## config.mk

```make
export PLATFORM = ihp-sg13g2
export DESIGN_NAME = rx_line_buffer_flat
export DESIGN_NICKNAME = d
export VERILOG_FILES = /design/src/rtl/rx_line_buffer_if.sv /design/src/rtl/rx_line_buffer.sv /design/src/flat_wrapper.sv
export SDC_FILE = /design/constraint.sdc
export NUM_CORES = 1
export LEC_CHECK = 0
export ABC_AREA = 1
export ABC_CLOCK_PERIOD_IN_PS = 1380
export BUFFER_PORTS_ARGS = -buffer_cell sg13g2_buf_2
export CAP_MARGIN = 10
export CELL_PAD_IN_SITES_DETAIL_PLACEMENT = 1
export CELL_PAD_IN_SITES_GLOBAL_PLACEMENT = 2
export CORE_MARGIN = 22
export CORE_UTILIZATION = 41
export DETAILED_ROUTE_END_ITERATION = 8
export PLACE_DENSITY_LB_ADDON = 0.1
export SKIP_CTS_REPAIR_TIMING = 1
export SLEW_MARGIN = 20
export SYNTH_ARGS = -nofsm -noshare
export SYNTH_HDL_FRONTEND = slang
export SYNTH_SLANG_ARGS = --single-unit
```

## constraint.sdc

```tcl
create_clock -name clk -period 1.38 [get_ports clk]
set_input_delay 0.069 -clock clk [delete_from_list [all_inputs] [get_ports clk]]
set_output_delay 0.069 -clock clk [all_outputs]
set_load 0.05 [all_outputs]
```

## src/rtl/rx_line_buffer_if.sv

```systemverilog
// Bus bundle for rx_line_buffer: UART byte strobe in, line release in,
// ROM-style read port and line status out.
//
// Handshake: rx_valid is a one-cycle strobe per received byte, and rx_data
// is meaningful only in that cycle. There is no ready/backpressure. Bytes
// that cannot be stored are dropped and flagged through overflow.
// line_ack is a one-cycle pulse that releases a held line.
interface rx_line_buffer_if #(
   parameter int ADDR_W = 5
);
   logic [7:0]        rx_data;
   logic              rx_valid;
   logic              line_ack;
   logic [ADDR_W-1:0] rd_add;
   logic [7:0]        out_byte;
   logic              line_ready;
   logic [ADDR_W-1:0] line_len;
   logic              overflow;
   logic              state_dbg;   // 0 = FILL, 1 = READY

   modport master (
      output rx_data, rx_valid, line_ack, rd_add,
      input  out_byte, line_ready, line_len, overflow, state_dbg
   );

   modport slave (
      input  rx_data, rx_valid, line_ack, rd_add,
      output out_byte, line_ready, line_len, overflow, state_dbg
   );
endinterface

```

## src/rtl/rx_line_buffer.sv

```systemverilog
// Receive line buffer. It collects UART bytes into a small RAM until LF or
// CR arrives. It then holds the line for a downstream reader until the
// reader acks the line.
module rx_line_buffer #(
   parameter int         DEPTH  = 16,
   parameter int         ADDR_W = 5,
   parameter logic [7:0] TERM_A = 8'h0A,
   parameter logic [7:0] TERM_B = 8'h0D
) (
   input  logic              clk,
   input  logic              rst,
   rx_line_buffer_if.slave   bus
);

   localparam int IDX_W = $clog2(DEPTH);
   localparam logic [ADDR_W-1:0] DEPTH_A = ADDR_W'(DEPTH);

   typedef enum logic {
      FILL  = 1'b0,
      READY = 1'b1
   } state_t;

   state_t            state_q, state_d;
   logic [ADDR_W-1:0] count_q, count_d;
   logic              ovf_q, ovf_d;
   logic [7:0]        out_byte_q, out_byte_d;
   logic              wr_en;
   logic              is_term;

   logic [7:0] mem [DEPTH];

   assign is_term = (bus.rx_data == TERM_A) || (bus.rx_data == TERM_B);

   // Next-state for the capture FSM, the byte count and the sticky overflow flag.
   always_comb begin
      state_d = state_q;
      count_d = count_q;
      ovf_d   = ovf_q;
      wr_en   = 1'b0;
      case (state_q)
         FILL: begin
            if (bus.rx_valid) begin
               if (is_term) begin
                  // A terminator on an empty line swallows CRLF pairs and blank lines.
                  if (count_q != '0) state_d = READY;
               end else if (count_q < DEPTH_A) begin
                  wr_en   = 1'b1;
                  count_d = count_q + ADDR_W'(1);
               end else begin
                  ovf_d = 1'b1;
               end
            end
         end
         READY: begin
            if (bus.line_ack) begin
               state_d = FILL;
               count_d = '0;
               ovf_d   = 1'b0;
            end
            // A byte arriving while a line is held is lost. The set wins over the ack's clear.
            if (bus.rx_valid) ovf_d = 1'b1;
         end
         default: state_d = FILL;
      endcase
   end

   // Read mux. Addresses beyond the RAM read back as zero.
   always_comb begin
      out_byte_d = 8'h00;
      if (bus.rd_add < DEPTH_A) out_byte_d = mem[bus.rd_add[IDX_W-1:0]];
   end

   // Control and read-data registers.
   always_ff @(posedge clk) begin
      if (rst) begin
         state_q    <= FILL;
         count_q    <= '0;
         ovf_q      <= 1'b0;
         out_byte_q <= 8'h00;
      end else begin
         state_q    <= state_d;
         count_q    <= count_d;
         ovf_q      <= ovf_d;
         out_byte_q <= out_byte_d;
      end
   end

   // Line RAM. It has no reset. A read in the same cycle as a write sees the old contents.
   always_ff @(posedge clk) begin
      if (!rst && wr_en) mem[count_q[IDX_W-1:0]] <= bus.rx_data;
   end

   assign bus.out_byte   = out_byte_q;
   assign bus.line_ready = (state_q == READY);
   assign bus.line_len   = count_q;
   assign bus.overflow   = ovf_q;
   assign bus.state_dbg  = state_q;

endmodule

```

## src/flat_wrapper.sv

```systemverilog
// flat-port wrapper written by rule: the top's interface ports become plain ports
module rx_line_buffer_flat 
#(
   parameter int         DEPTH  = 16,
   parameter int         ADDR_W = 5,
   parameter logic [7:0] TERM_A = 8'h0A,
   parameter logic [7:0] TERM_B = 8'h0D
)
  (clk, rst, bus_rx_data, bus_rx_valid, bus_line_ack, bus_rd_add, bus_out_byte, bus_line_ready, bus_line_len, bus_overflow, bus_state_dbg);
  rx_line_buffer_if #(.ADDR_W(ADDR_W)) bus_i ();
  input  logic clk;
  input  logic rst;
  input wire logic [$bits(bus_i.rx_data)-1:0] bus_rx_data;
  input wire logic [$bits(bus_i.rx_valid)-1:0] bus_rx_valid;
  input wire logic [$bits(bus_i.line_ack)-1:0] bus_line_ack;
  input wire logic [$bits(bus_i.rd_add)-1:0] bus_rd_add;
  output wire logic [$bits(bus_i.out_byte)-1:0] bus_out_byte;
  output wire logic [$bits(bus_i.line_ready)-1:0] bus_line_ready;
  output wire logic [$bits(bus_i.line_len)-1:0] bus_line_len;
  output wire logic [$bits(bus_i.overflow)-1:0] bus_overflow;
  output wire logic [$bits(bus_i.state_dbg)-1:0] bus_state_dbg;
  assign bus_i.rx_data = bus_rx_data;
  assign bus_i.rx_valid = bus_rx_valid;
  assign bus_i.line_ack = bus_line_ack;
  assign bus_i.rd_add = bus_rd_add;
  assign bus_out_byte = bus_i.out_byte;
  assign bus_line_ready = bus_i.line_ready;
  assign bus_line_len = bus_i.line_len;
  assign bus_overflow = bus_i.overflow;
  assign bus_state_dbg = bus_i.state_dbg;
  rx_line_buffer #(.DEPTH(DEPTH), .ADDR_W(ADDR_W), .TERM_A(TERM_A), .TERM_B(TERM_B)) u_core (.clk(clk), .rst(rst), .bus(bus_i));
endmodule
```

# Word-level counts from Yosys, hierarchy flattened

Memories as Yosys holds them, arrays and structs flattened. A register that Yosys moved wholly into a read port is not among the register bits.
Index checks and enable logic that the tools add are counted.

Output and inout port bits: 16
Register bits: 7
Word-level logic and storage cells: 46
Memories kept: 1
Bits of input ports: 17
RAM bits: 128

Memory list:

| name       | depth | width | read ports | clocked after Yosys merged registers in | write ports | RTL line             | text |
|---|---|---|---|---|---|---|---|
| u_core.mem | 16    | 8     | 1          | 1                                       | 1           | rx_line_buffer.sv:30 | `logic [7:0] mem [DEPTH];` |

Equality and inequality tests: 8
Order comparisons: 2
$add $sub $neg: 1
Mux-type cells: 22
Bitwise gates (word level): 2
Reduce and logical (&&, ||, !) cells: 7

Operators by type and width:

| cell                                                                     | number |
|---|---|
| 5-bit two-way mux                                                        | 4 |
| 8-bit by 4-bit == test with 1-bit output (second input constant)         | 2 |
| 1-bit two-way mux                                                        | 15 |
| 5-bit less-than comparator (second input constant)                       | 2 |
| 5-bit one-hot mux with 2 select lines                                    | 1 |
| 2-bit inequality test (second input constant)                            | 4 |
| 4-bit AND reduction                                                      | 2 |
| 5-bit by 1-bit adder with 5-bit output (second input constant)           | 1 |
| 5-bit nonzero test                                                       | 1 |
| 1-bit one-hot mux with 2 select lines                                    | 2 |
| 3-bit inequality test (second input constant)                            | 1 |
| 2-bit by 1-bit inequality test with 1-bit output (second input constant) | 1 |
| 1-bit NOT                                                                | 2 |
| 2-bit OR reduction                                                       | 1 |
| 1-bit logical AND                                                        | 1 |
| 1-bit logical NOT                                                        | 1 |
| 1-bit logical OR                                                         | 1 |

# Longest topological paths before layout

Gate-level depths: netlist of run 1.

Depth in word-level cells: 8
Depth in mapped cells: 11

# Worst setup path after synthesis of run 1

No wires, ideal clock.

Kind: register to register
Start: reg u_core.state_q (netlist: u_core.bus.line_ready)
End: mem u_core.mem[3][5]
Setup time: 0.118 ns
Path slack: 0.172 ns
Data arrival time: 1.090 ns
Required time: 1.262 ns
Path buffers: 4
Stages on the path, launching flop included: 11
Cells stage by stage: dfrbpq_1 > buf_16 > inv_8 > nand4_1 > a21oi_2 > buf_8 > buf_16 > nand3_1 > buf_4 > nand2_2 > nand2_2

Cells in the longest elaborated chain, start to end: 4

RTL lines:

| what                                    | RTL line             | text |
|---|---|---|
| start, declared                         | rx_line_buffer.sv:23 | `state_t state_q, state_d;` |
| start signal, assigned                  | rx_line_buffer.sv:81 | `state_q <= state_d;` |
| 1-bit two-way mux                       | rx_line_buffer.sv:40 | `case (state_q)` |
| 1-bit logical AND                       | rx_line_buffer.sv:90 | `if (!rst && wr_en) mem[count_q[IDX_W-1:0]] <= bus.rx_data;` |
| 1-bit two-way mux                       | rx_line_buffer.sv:90 |  |
| 1-bit two-way mux (not written as such) | rx_line_buffer.sv:90 |  |
| end, declared                           | rx_line_buffer.sv:30 |  |

No other way between the ends.

# Worst setup path after layout of run 1

Start: reg u_core.count_q[4] (netlist: u_core.bus.line_len[4])
End: mem u_core.mem[7][0]

Cells in the longest elaborated chain, start to end: 8

RTL lines:

| what                                    | RTL line             | text |
|---|---|---|
| start, declared                         | rx_line_buffer.sv:24 | `logic [ADDR_W-1:0] count_q, count_d;` |
| start signal, assigned                  | rx_line_buffer.sv:82 | `count_q <= count_d;` |
| 5-bit less-than comparator              | rx_line_buffer.sv:46 | `end else if (count_q < DEPTH_A) begin` |
| 1-bit two-way mux                       | rx_line_buffer.sv:46 |  |
| 1-bit two-way mux                       | rx_line_buffer.sv:43 | `if (is_term) begin` |
| 1-bit two-way mux                       | rx_line_buffer.sv:42 | `if (bus.rx_valid) begin` |
| 1-bit two-way mux                       | rx_line_buffer.sv:40 |  |
| 1-bit logical AND                       | rx_line_buffer.sv:90 |  |
| 1-bit two-way mux                       | rx_line_buffer.sv:90 |  |
| 1-bit two-way mux (not written as such) | rx_line_buffer.sv:90 |  |

No other way between the ends.

==> results of run 1 <==
-- worst max-delay path: stages (launching register included) --
cell      delay [ns]
dfrbpq_1        0.22
inv_8           0.03
nand4_1         0.13
a21oi_2         0.11
buf_8           0.11
buf_2           0.11
nand3_1         0.14
buf_1           0.16
nand2_1         0.05
nand2_1         0.05
-- stage by stage --
step | instances | worst slack [ns]
finish | 1341 | 0.136
global route | 1341 | 0.000159
CTS | 1331 | 0.0606
detailed placement | 1267 | 0.0852
global placement | 1267 | 0.109
floorplan | 1172 | 0.172
-- power by group through the flow --
stage | clock, mW | combinational (mW) | sequential (mW)
2_1_floorplan | 0 | 0.654 | 6.12
3_3_place_gp | 0 | 0.909 | 6.12
3_5_place_dp | 0 | 0.924 | 6.12
4_1_cts | 5.09 | 0.933 | 6.08
5_1_grt | 5.31 | 1.06 | 6.09
6_report | 5.06 | 0.951 | 6.08
-- cell type report --
type,instances,area share (%)
clock buffers,49,8.12
multi-input cells,706,34.9
tie cells,143,5.60
clock inverters,15,0.441
flip-flops and latches,143,37.8
repair buffers,208,10.6
inverters,77,2.55
-- flip-flops by register name (all words and copies together), names as in the netlist --
signal,count
u_core.bus.line_len,5
u_core.mem,128
u_core.bus.out_byte,8
u_core.bus.line_ready,1
u_core.bus.overflow,1
-- layer usage --
layer / vias to the layer above / wire length, µm / track usage (%)
Metal5: - / 0 / 0
Metal1: 3952 / - / -
Metal3: 44 / 15600 / 13.9
Metal2: 3345 / 20500 / 22.5
Metal4: 0 / 416 / 0.158
-- layout by cell type, fill, tap and decap left out --
cell           count
nor3_1             4
dlygate4sd3_1      9
buf_8             45
nor2b_1            7
inv_4              1
o21ai_1            8
buf_4             10
buf_16            16
inv_1             77
nand4_1          121
buf_1            115
nand3_1          114
tiehi            143
inv_2             12
dfrbpq_1         143
a21oi_1           32
nand2_1          221
buf_2             62
inv_8              2
nor2_2             3
nor2_1            18
nand2_2          136
a21oi_2            3
and2_1             1
a22oi_1            1
nand2b_1          37
-- cells by family (layout without fill, tap and decap cells) --
kind of cell	Yosys count	after routing	synth area share, %
AOI/OAI and AO/OA	44	44	2.73
buffers and inverters	180	349	11.9
DFF	143	143	45.8
other	1	143	0.0475
and+or+nand+nor	662	662	39.5
-- worst paths after layout --
kind / startpoint / to / slack [ns]
max: u_core.bus.line_len[4]$_SDFFE_PP0P_ / u_core.mem[7][0]$_DFFE_PP_ / 0.14
min: bus_rx_data[3] / u_core.mem[7][3]$_DFFE_PP_ / 0.1
max reg2reg: u_core.bus.line_len[4]$_SDFFE_PP0P_ / u_core.mem[7][0]$_DFFE_PP_ / 0.14
min reg2reg: u_core.mem[13][1]$_DFFE_PP_ / u_core.mem[13][1]$_DFFE_PP_ / 0.28
==> flow_metrics.env, run 1 <==
export IMPL_portBuffers=32
export IMPL_synthTopCellsByCount="221 x nand2_1, 143 x dfrbpq_1, 136 x nand2_2, 121 x nand4_1, 114 x nand3_1"
export IMPL_total_power_mw=12.1
export IMPL_cts_sinks=143
export IMPL_cts_tree="done"
export IMPL_grt_pass1_wl_mm=56.2
export IMPL_track_usage_pct=8.89
export IMPL_relSlewSlack_pct=87.3
export IMPL_ir_worst_vdd_mv=18.4
export IMPL_synth_ff_latch_count=143
export IMPL_synth_cells=1030
export IMPL_intPower_mw=9.80
export IMPL_p_switching_mw=2.29
export IMPL_drc=0
export IMPL_min_period_over_period_pct=90.1
export IMPL_rsz0062_at_grt="false"
export IMPL_path_max_fanout=8
export IMPL_maxCapViolations=0
export IMPL_synth_area_mm2=0.0153
export IMPL_routedWlPerCell_um=27.2
export IMPL_synthTopCellsByArea="dfrbpq_1 46%, nand2_1 10%, nand2_2 9.7%"
export IMPL_final_setup_tns_ns=0
export IMPL_cp_required_ns=1.64
export IMPL_synth_cell_types=25
export IMPL_cp_arrival_ns=1.50
export IMPL_first_global_vias=8087
export IMPL_routed_wl_mm=36.5
export IMPL_num_antenna_cells=0
export IMPL_synth_top_area_cell="dfrbpq_1"
export IMPL_fin_util_pct=50.8
export IMPL_critical_path_class="flop to flop"
export IMPL_fill_cells=2577
export IMPL_failed_checks="fanout limit"
export IMPL_std_cell_rows=50
export IMPL_p_seq_share_pct=50.3
export IMPL_multi_input_area_mm2=0.00646
export IMPL_min_period_ns=1.24
export IMPL_post_synth_top_count_cell="nand2_1"
export IMPL_finalSetupViolCount=0
export IMPL_grt_antenna_before_repair=0
export IMPL_h_tree_depth=5
export IMPL_clock_skew_ns=0.0150
export IMPL_gr_total_overflow=0
export IMPL_hpwlAfterDp_mm=28.1
export IMPL_clkLatencyLatePin_ns=0.38
export IMPL_fp_coreArea_mm2=0.0365
export IMPL_status="complete, but fails checks"
export IMPL_fp_dieH_um=237
export IMPL_hold_depth=4
export IMPL_drv_slew=0
export IMPL_clk_path_buf_depth=3
export IMPL_vias=7341
export IMPL_synth_main_ff_cell="dfrbpq_1"
export IMPL_p_comb_share_pct=7.9
export IMPL_register_area_mm2=0.00701
export IMPL_clk_pin_slew_worst_paths_ns=0.03
export IMPL_cts_buffers_inserted=49
export IMPL_drv_fanout=1
export IMPL_synth_avg_cell_area_um2=14.8
export IMPL_final_area_mm2=0.0185
export IMPL_reg2regPathDepth=9
export IMPL_ys_warn_count=1
export IMPL_drtIter0Drc=351
export IMPL_sw_frac_of_total_pct=18.9
export IMPL_gp_congestion=0.468
export IMPL_start_util_pct=41.9
export IMPL_taps=0
export IMPL_critPathCaptureType="flop"
export IMPL_final_nets=1345
export IMPL_leakage_nw=1100
export IMPL_area_delta_synth_final_pct=21.2
export IMPL_dieArea_mm2=0.0562
export IMPL_grt_start_max_net_pins=17
export IMPL_p_per_area_mw_per_mm2=652
export IMPL_hold_slack_ns=0.0953
export IMPL_clockRootBuffer="buf_8"
export IMPL_firstDrtPassIters=4
export IMPL_ant_nets=0
export IMPL_fmax_ghz=0.804
export IMPL_yosys_area_top_type_share_pct=45.8
export IMPL_yosysSeqAreaShare_pct=45.8
export IMPL_die_x_um=237
export IMPL_postPlaceCellArea_mm2=0.0168
export IMPL_ios=33
export IMPL_clock_power_share_pct=41.8
export IMPL_viasPerCell=5.47
export IMPL_worst_pin_slew_ns=0.319
export IMPL_hp_class="input port to flop"
export IMPL_startpoint_type="flop"
export IMPL_drive_above_1_share_pct=21.6
export IMPL_final_hold_viol_count=0
No activity file was read; power rests on OpenSTA's default activity.
==> inputs of run 2 (changes only) <==
ABC_AREA = unset   (was 1)
CORE_UTILIZATION = 46   (was 41)
==> flow_metrics.env, run 2 <==
export IMPL_status="complete, but fails checks"
export IMPL_failed_checks="fanout limit"
export IMPL_vias=4390
export IMPL_cts_buffers_inserted=49
export IMPL_final_nets=763
export IMPL_cts_tree="done"
export IMPL_grt_pass1_wl_mm=37.1
export IMPL_clock_skew_ns=0.00470
export IMPL_min_period_ns=1.31
export IMPL_grt_start_max_net_pins=17
export IMPL_path_max_fanout=6
export IMPL_rr_startpoint="u_core.bus.line_ready$_SDFF_PP0_"
export IMPL_critical_path_class="input port to flop"
export IMPL_hold_depth=3
export IMPL_cp_required_ns=1.63
export IMPL_hpwlAfterDp_mm=17.8
export IMPL_synth_cells=495
export IMPL_track_usage_pct=7.57
export IMPL_r2r_end="u_core.mem[2][2]$_DFFE_PP_"
export IMPL_leakage_nw=751
export IMPL_synthTopCellsByCount="145 x mux2_1, 143 x dfrbpq_1, 28 x buf_1, 25 x mux4_1"
export IMPL_routedWlPerCell_um=32.4
export IMPL_ir_worst_vdd_mv=15.2
export IMPL_cp_arrival_ns=1.56
export IMPL_dieArea_mm2=0.0441
export IMPL_synth_main_ff_cell="dfrbpq_1"
export IMPL_start_util_pct=47.1
export IMPL_final_hold_viol_count=0
export IMPL_die_x_um=210
export IMPL_synth_cell_types=27
export IMPL_fill_cells=1556
export IMPL_ios=33
export IMPL_fmax_ghz=0.763
export IMPL_synth_top_area_cell="dfrbpq_1"
export IMPL_drive_above_1_share_pct=14.9
export IMPL_yosys_area_top_type_share_pct=55.3
export IMPL_gr_total_overflow=0
export IMPL_layout_common_cells="145 x mux2_1, 143 x dfrbpq_1, 143 x tiehi, 49 x buf_1, 45 x buf_8"
export IMPL_synth_avg_cell_area_um2=25.6
export IMPL_drc=0
export IMPL_grt_antenna_before_repair=0
export IMPL_h_tree_depth=5
export IMPL_final_setup_tns_ns=0
export IMPL_synth_area_mm2=0.0127
export IMPL_num_antenna_cells=0
export IMPL_taps=0
export IMPL_portBuffers=32
export IMPL_finalSetupViolCount=0
export IMPL_largest_reg_flops=128
export IMPL_std_cell_rows=43
export IMPL_routed_wl_mm=24.6
export IMPL_first_global_vias=5044
export IMPL_cts_sinks=143
export IMPL_cp_endpoint="u_core.mem[3][2]$_DFFE_PP_"
export IMPL_viasPerCell=5.78
export IMPL_drtIter0Drc=152
export IMPL_clockRootBuffer="buf_8"
export IMPL_firstDrtPassIters=4
export IMPL_drv_slew=0
export IMPL_worst_pin_slew_ns=0.282
export IMPL_total_power_mw=12.4
export IMPL_yosysSeqAreaShare_pct=55.3
export IMPL_p_per_area_mw_per_mm2=790
export IMPL_startpoint="bus_rx_data[5]"
export IMPL_synth_ff_latch_count=143
export IMPL_reg2regPathDepth=6
export IMPL_register_area_mm2=0.00701
export IMPL_layout_commonest_cell="mux2_1"
export IMPL_maxCapViolations=0
export IMPL_synthTopCellsByArea="dfrbpq_1 55%, mux2_1 21%, mux4_1 7.5%"
export IMPL_startpoint_type="input port"
export IMPL_hp_class="input port to flop"
export IMPL_relSlewSlack_pct=88.8
export IMPL_clk_pin_slew_worst_paths_ns=0.03
export IMPL_drv_fanout=1
export IMPL_multi_input_area_mm2=0.00481
export IMPL_ys_warn_count=1
export IMPL_min_period_over_period_pct=95.0
export IMPL_gp_congestion=0.508
export IMPL_ant_nets=0
export IMPL_critPathCaptureType="flop"
export IMPL_fp_dieH_um=210
export IMPL_clkLatencyLatePin_ns=0.37
export IMPL_clk_path_buf_depth=3
export IMPL_rrSetupSlack_ns=0.12
export IMPL_post_synth_top_count_cell="mux2_1"
export IMPL_area_delta_synth_final_pct=24.1
export IMPL_fp_coreArea_mm2=0.0269
-- run 2: cell count changes in the layout (fill, tap and decap cells not counted), sizes merged, moves of 6 or more --
cell	before	now
nand3	114	12
nor2	21	4
nand4	121	0
mux2	0	145
nor2b	7	13
nand2b	37	11
nand2	357	7
mux4	0	25
a21oi	35	12
buf	248	157
or4	0	13
inv	92	24
a221oi	0	12
-- run 2: kinds of logic after synthesis --
family | share of synthesized area, %
multiplexers | 28.3
flip-flops | 55.3
AND/OR/NAND/NOR | 6.61
buffers and inverters | 6.74
other | 0.0573
AO/OA/AOI/OAI | 3.03
-- run 2: how the worst min path moves through the flow --
stage	end	slack, ns	start
floorplan	u_core.bus.line_len[1]$_SDFFE_PP0P_	0.16	bus_line_ack
global placement	u_core.bus.line_len[1]$_SDFFE_PP0P_	0.27	bus_line_ack
detailed placement	u_core.bus.line_len[4]$_SDFFE_PP0P_	0.27	bus_line_ack
CTS	u_core.bus.line_len[4]$_SDFFE_PP0P_	-0.12	bus_line_ack
global route	u_core.mem[0][6]$_DFFE_PP_	0.02	bus_rx_data[6]
finish	u_core.mem[0][6]$_DFFE_PP_	0.01	bus_rx_data[6]
-- run 2: stage by stage --
step	setup WS (ns)	std cells	area [µm²]	hold slack, ns	util (%)
floorplan	0.148	637	13700	0.160	-
global placement	0.0428	685	14000	0.272	51.9
detailed placement	0.0288	685	14000	0.275	51.9
CTS	0.0690	749	15600	-0.120	57.8
global route	-0.00839	759	15700	0.0174	58.4
finish	0.0692	759	15700	0.0122	58.4
-- run 2: power breakdown --
part / total [mW] / internal, mW / switching (mW)
combinational: 0.917 / 0.527 / 0.391
sequential: 6.52 / 6.32 / 0.190
clock: 5.00 / 3.47 / 1.53
total: 12.4 / 10.3 / 2.11
-- run 2: layout make-up --
cell class	instances	area share, %
Sequential cell	143	44.5
Multi-Input combinational cell	283	30.6
Clock buffer	49	9.56
Timing Repair Buffer	117	7.91
Tie cell	143	6.60
Clock inverter	15	0.519
Inverter	9	0.311
-- run 2: routing by layer --
layer / share of wire [%] / global-route usage, % / wire, µm
Metal5: 0 / 0 / 0
Metal2: 52 / 17.9 / 12700
Metal4: 1.8 / 0.160 / 433
Metal3: 47 / 12.7 / 11400
-- run 2: critical path, cell delays in order --
cell and delay (ns):
dlygate4sd3_1 0.36, buf_2 0.11, nor4_2 0.14, nand2_1 0.10
o21ai_1 0.18, buf_2 0.16, or4_1 0.13, buf_2 0.13
mux2_1 0.18
==> inputs of run 3 (changes only) <==
--- a/config.mk
+++ b/config.mk
@@ -12,5 +12,6 @@
 export CELL_PAD_IN_SITES_GLOBAL_PLACEMENT = 2
 export CORE_MARGIN = 22
-export CORE_UTILIZATION = 46
+export CORE_UTILIZATION = 47
+export CTS_BUF_LIST = sg13g2_buf_4
 export DETAILED_ROUTE_END_ITERATION = 8
 export PLACE_DENSITY_LB_ADDON = 0.1
==> constraint.sdc (replaced) <==
create_clock -name clk -period 1.38 [get_ports clk]
set_input_delay 0.069 -clock clk [delete_from_list [all_inputs] [get_ports clk]]
set_output_delay 0.069 -clock clk [all_outputs]
set_load 0.02 [all_outputs]
==> flow_metrics.env, run 3 (synthesized netlist as in run 2, its figures left out) <==
export IMPL_cts_sinks=143
export IMPL_dieArea_mm2=0.0434
export IMPL_p_per_area_mw_per_mm2=657
export IMPL_num_antenna_cells=0
export IMPL_min_period_over_period_pct=91.7
export IMPL_cts_buffers_inserted=49
export IMPL_final_nets=768
export IMPL_hpwlAfterDp_mm=17.9
export IMPL_maxCapViolations=0
export IMPL_critPathCaptureType="flop"
export IMPL_fin_util_pct=56.4
export IMPL_fp_dieH_um=208
export IMPL_leakage_nw=751
export IMPL_routedWlPerCell_um=31.6
export IMPL_cts_tree="done"
export IMPL_area_delta_synth_final_pct=18.3
export IMPL_failed_checks="fanout limit"
export IMPL_largest_reg_flops=128
export IMPL_final_area_mm2=0.0150
export IMPL_fp_coreArea_mm2=0.0266
export IMPL_rsz0062_at_grt="false"
export IMPL_postPlaceCellArea_mm2=0.0140
export IMPL_clock_skew_ns=0.0134
export IMPL_status="complete, but fails checks"
export IMPL_gr_total_overflow=0
export IMPL_startpoint_type="input port"
export IMPL_cp_required_ns=1.66
export IMPL_grt_start_max_net_pins=17
export IMPL_cp_arrival_ns=1.54
export IMPL_relSlewSlack_pct=88.2
export IMPL_vias=4419
export IMPL_ir_worst_vdd_mv=5.25
export IMPL_drive_above_1_share_pct=14.9
export IMPL_drv_slew=0
export IMPL_final_hold_viol_count=0
export IMPL_drv_fanout=1
export IMPL_layout_commonest_cell="mux2_1"
export IMPL_routed_wl_mm=24.2
export IMPL_portBuffers=32
export IMPL_clk_pin_slew_worst_paths_ns=0.04
export IMPL_hp_class="input port to flop"
export IMPL_gp_congestion=0.502
export IMPL_grt_pass1_wl_mm=36.5
export IMPL_layout_common_cells="145 x mux2_1, 143 x dfrbpq_1, 143 x tiehi, 61 x buf_4, 50 x buf_1"
export IMPL_clockRootBuffer="buf_4"
export IMPL_std_cell_rows=43
export IMPL_first_global_vias=4926
export IMPL_drtIter0Drc=138
export IMPL_metal4_length_um=393
export IMPL_drc=0
export IMPL_viasPerCell=5.78
export IMPL_firstDrtPassIters=4
export IMPL_routed_wl_metal3_mm=10.9
export IMPL_path_max_fanout=8
export IMPL_finalSetupViolCount=0
export IMPL_worst_pin_slew_ns=0.296
export IMPL_critical_path_class="input port to flop"
export IMPL_die_x_um=208
export IMPL_ios=33
export IMPL_total_power_mw=9.86
export IMPL_clkLatencyLatePin_ns=0.40
export IMPL_start_util_pct=47.6
export IMPL_wl_metal2_mm=12.8
export IMPL_track_usage_pct=7.65
export IMPL_clk_path_buf_depth=3
export IMPL_min_period_ns=1.27
export IMPL_fmax_ghz=0.790
export IMPL_h_tree_depth=5
export IMPL_grt_antenna_before_repair=0
export IMPL_ant_nets=0
export IMPL_taps=0
## run 3: cell types whose count changed in the layout (fill, tap and decap cells not counted), sizes merged
cell         previous run  this run
dlygate4sd3             9        12
buf                   157       159
## run 3: layout make-up
type                       instances  area, µm²
sequential                       143       7010
clock inverter                    15       81.6
tie                              143       1040
multi-input combinational        283       4810
timing repair buffer             122       1300
fill                            1588      11600
clock buffer                      49        711
inverter                           9       49.0
## run 3: critical path, cell delays in order
cell           delay [ns]
dlygate4sd3_1        0.36
buf_2                0.10
nor2b_1              0.08
a22oi_1              0.12
o21ai_1              0.11
buf_8                0.11
buf_1                0.08
or4_1                0.24
buf_4                0.13
mux2_1               0.15
## run 3: final timing paths
check / slack, ns / endpoint / cells past startpoint / start
worst max-delay path: 0.11 / u_core.mem[3][7]$_DFFE_PP_ / 10 / bus_rx_data[2]
worst min-delay path: 0.05 / u_core.mem[1][5]$_DFFE_PP_ / 3 / bus_rx_data[5]
worst max register to register: 0.12 / u_core.mem[3][7]$_DFFE_PP_ / 7 / u_core.bus.line_len[4]$_SDFFE_PP0P_
worst min register to register: 0.32 / u_core.mem[10][3]$_DFFE_PP_ / 1 / u_core.mem[10][3]$_DFFE_PP_
## run 3: power by group
group,switching (mW),internal [mW]
logic,0.370,0.539
clock network,1.13,1.33
registers,0.183,6.31
total,1.69,8.17
## run 3: per-layer routing
metal   vias up  GRT usage (%)  share of wire, %
Metal5        -              0             0.029
Metal1     2326              -                 -
Metal4        3          0.135               1.6
Metal2     2032           18.6                53
Metal3       58           12.5                45
## run 3: through the flow
| stage | std cells | hold WS [ns] | setup WS (ns) | TNS (ns) |
|---|---|---|---|---|
| floorplan | 637 | 0.160 | 0.237 | 0 |
| global placement | 688 | 0.278 | -0.00286 | -0.00450 |
| detailed placement | 688 | 0.281 | -0.0182 | -0.0584 |
| CTS | 752 | -0.134 | 0.0730 | 0 |
| global route | 764 | 0.0173 | 0.0409 | 0 |
| finish | 764 | 0.0467 | 0.114 | 0 |
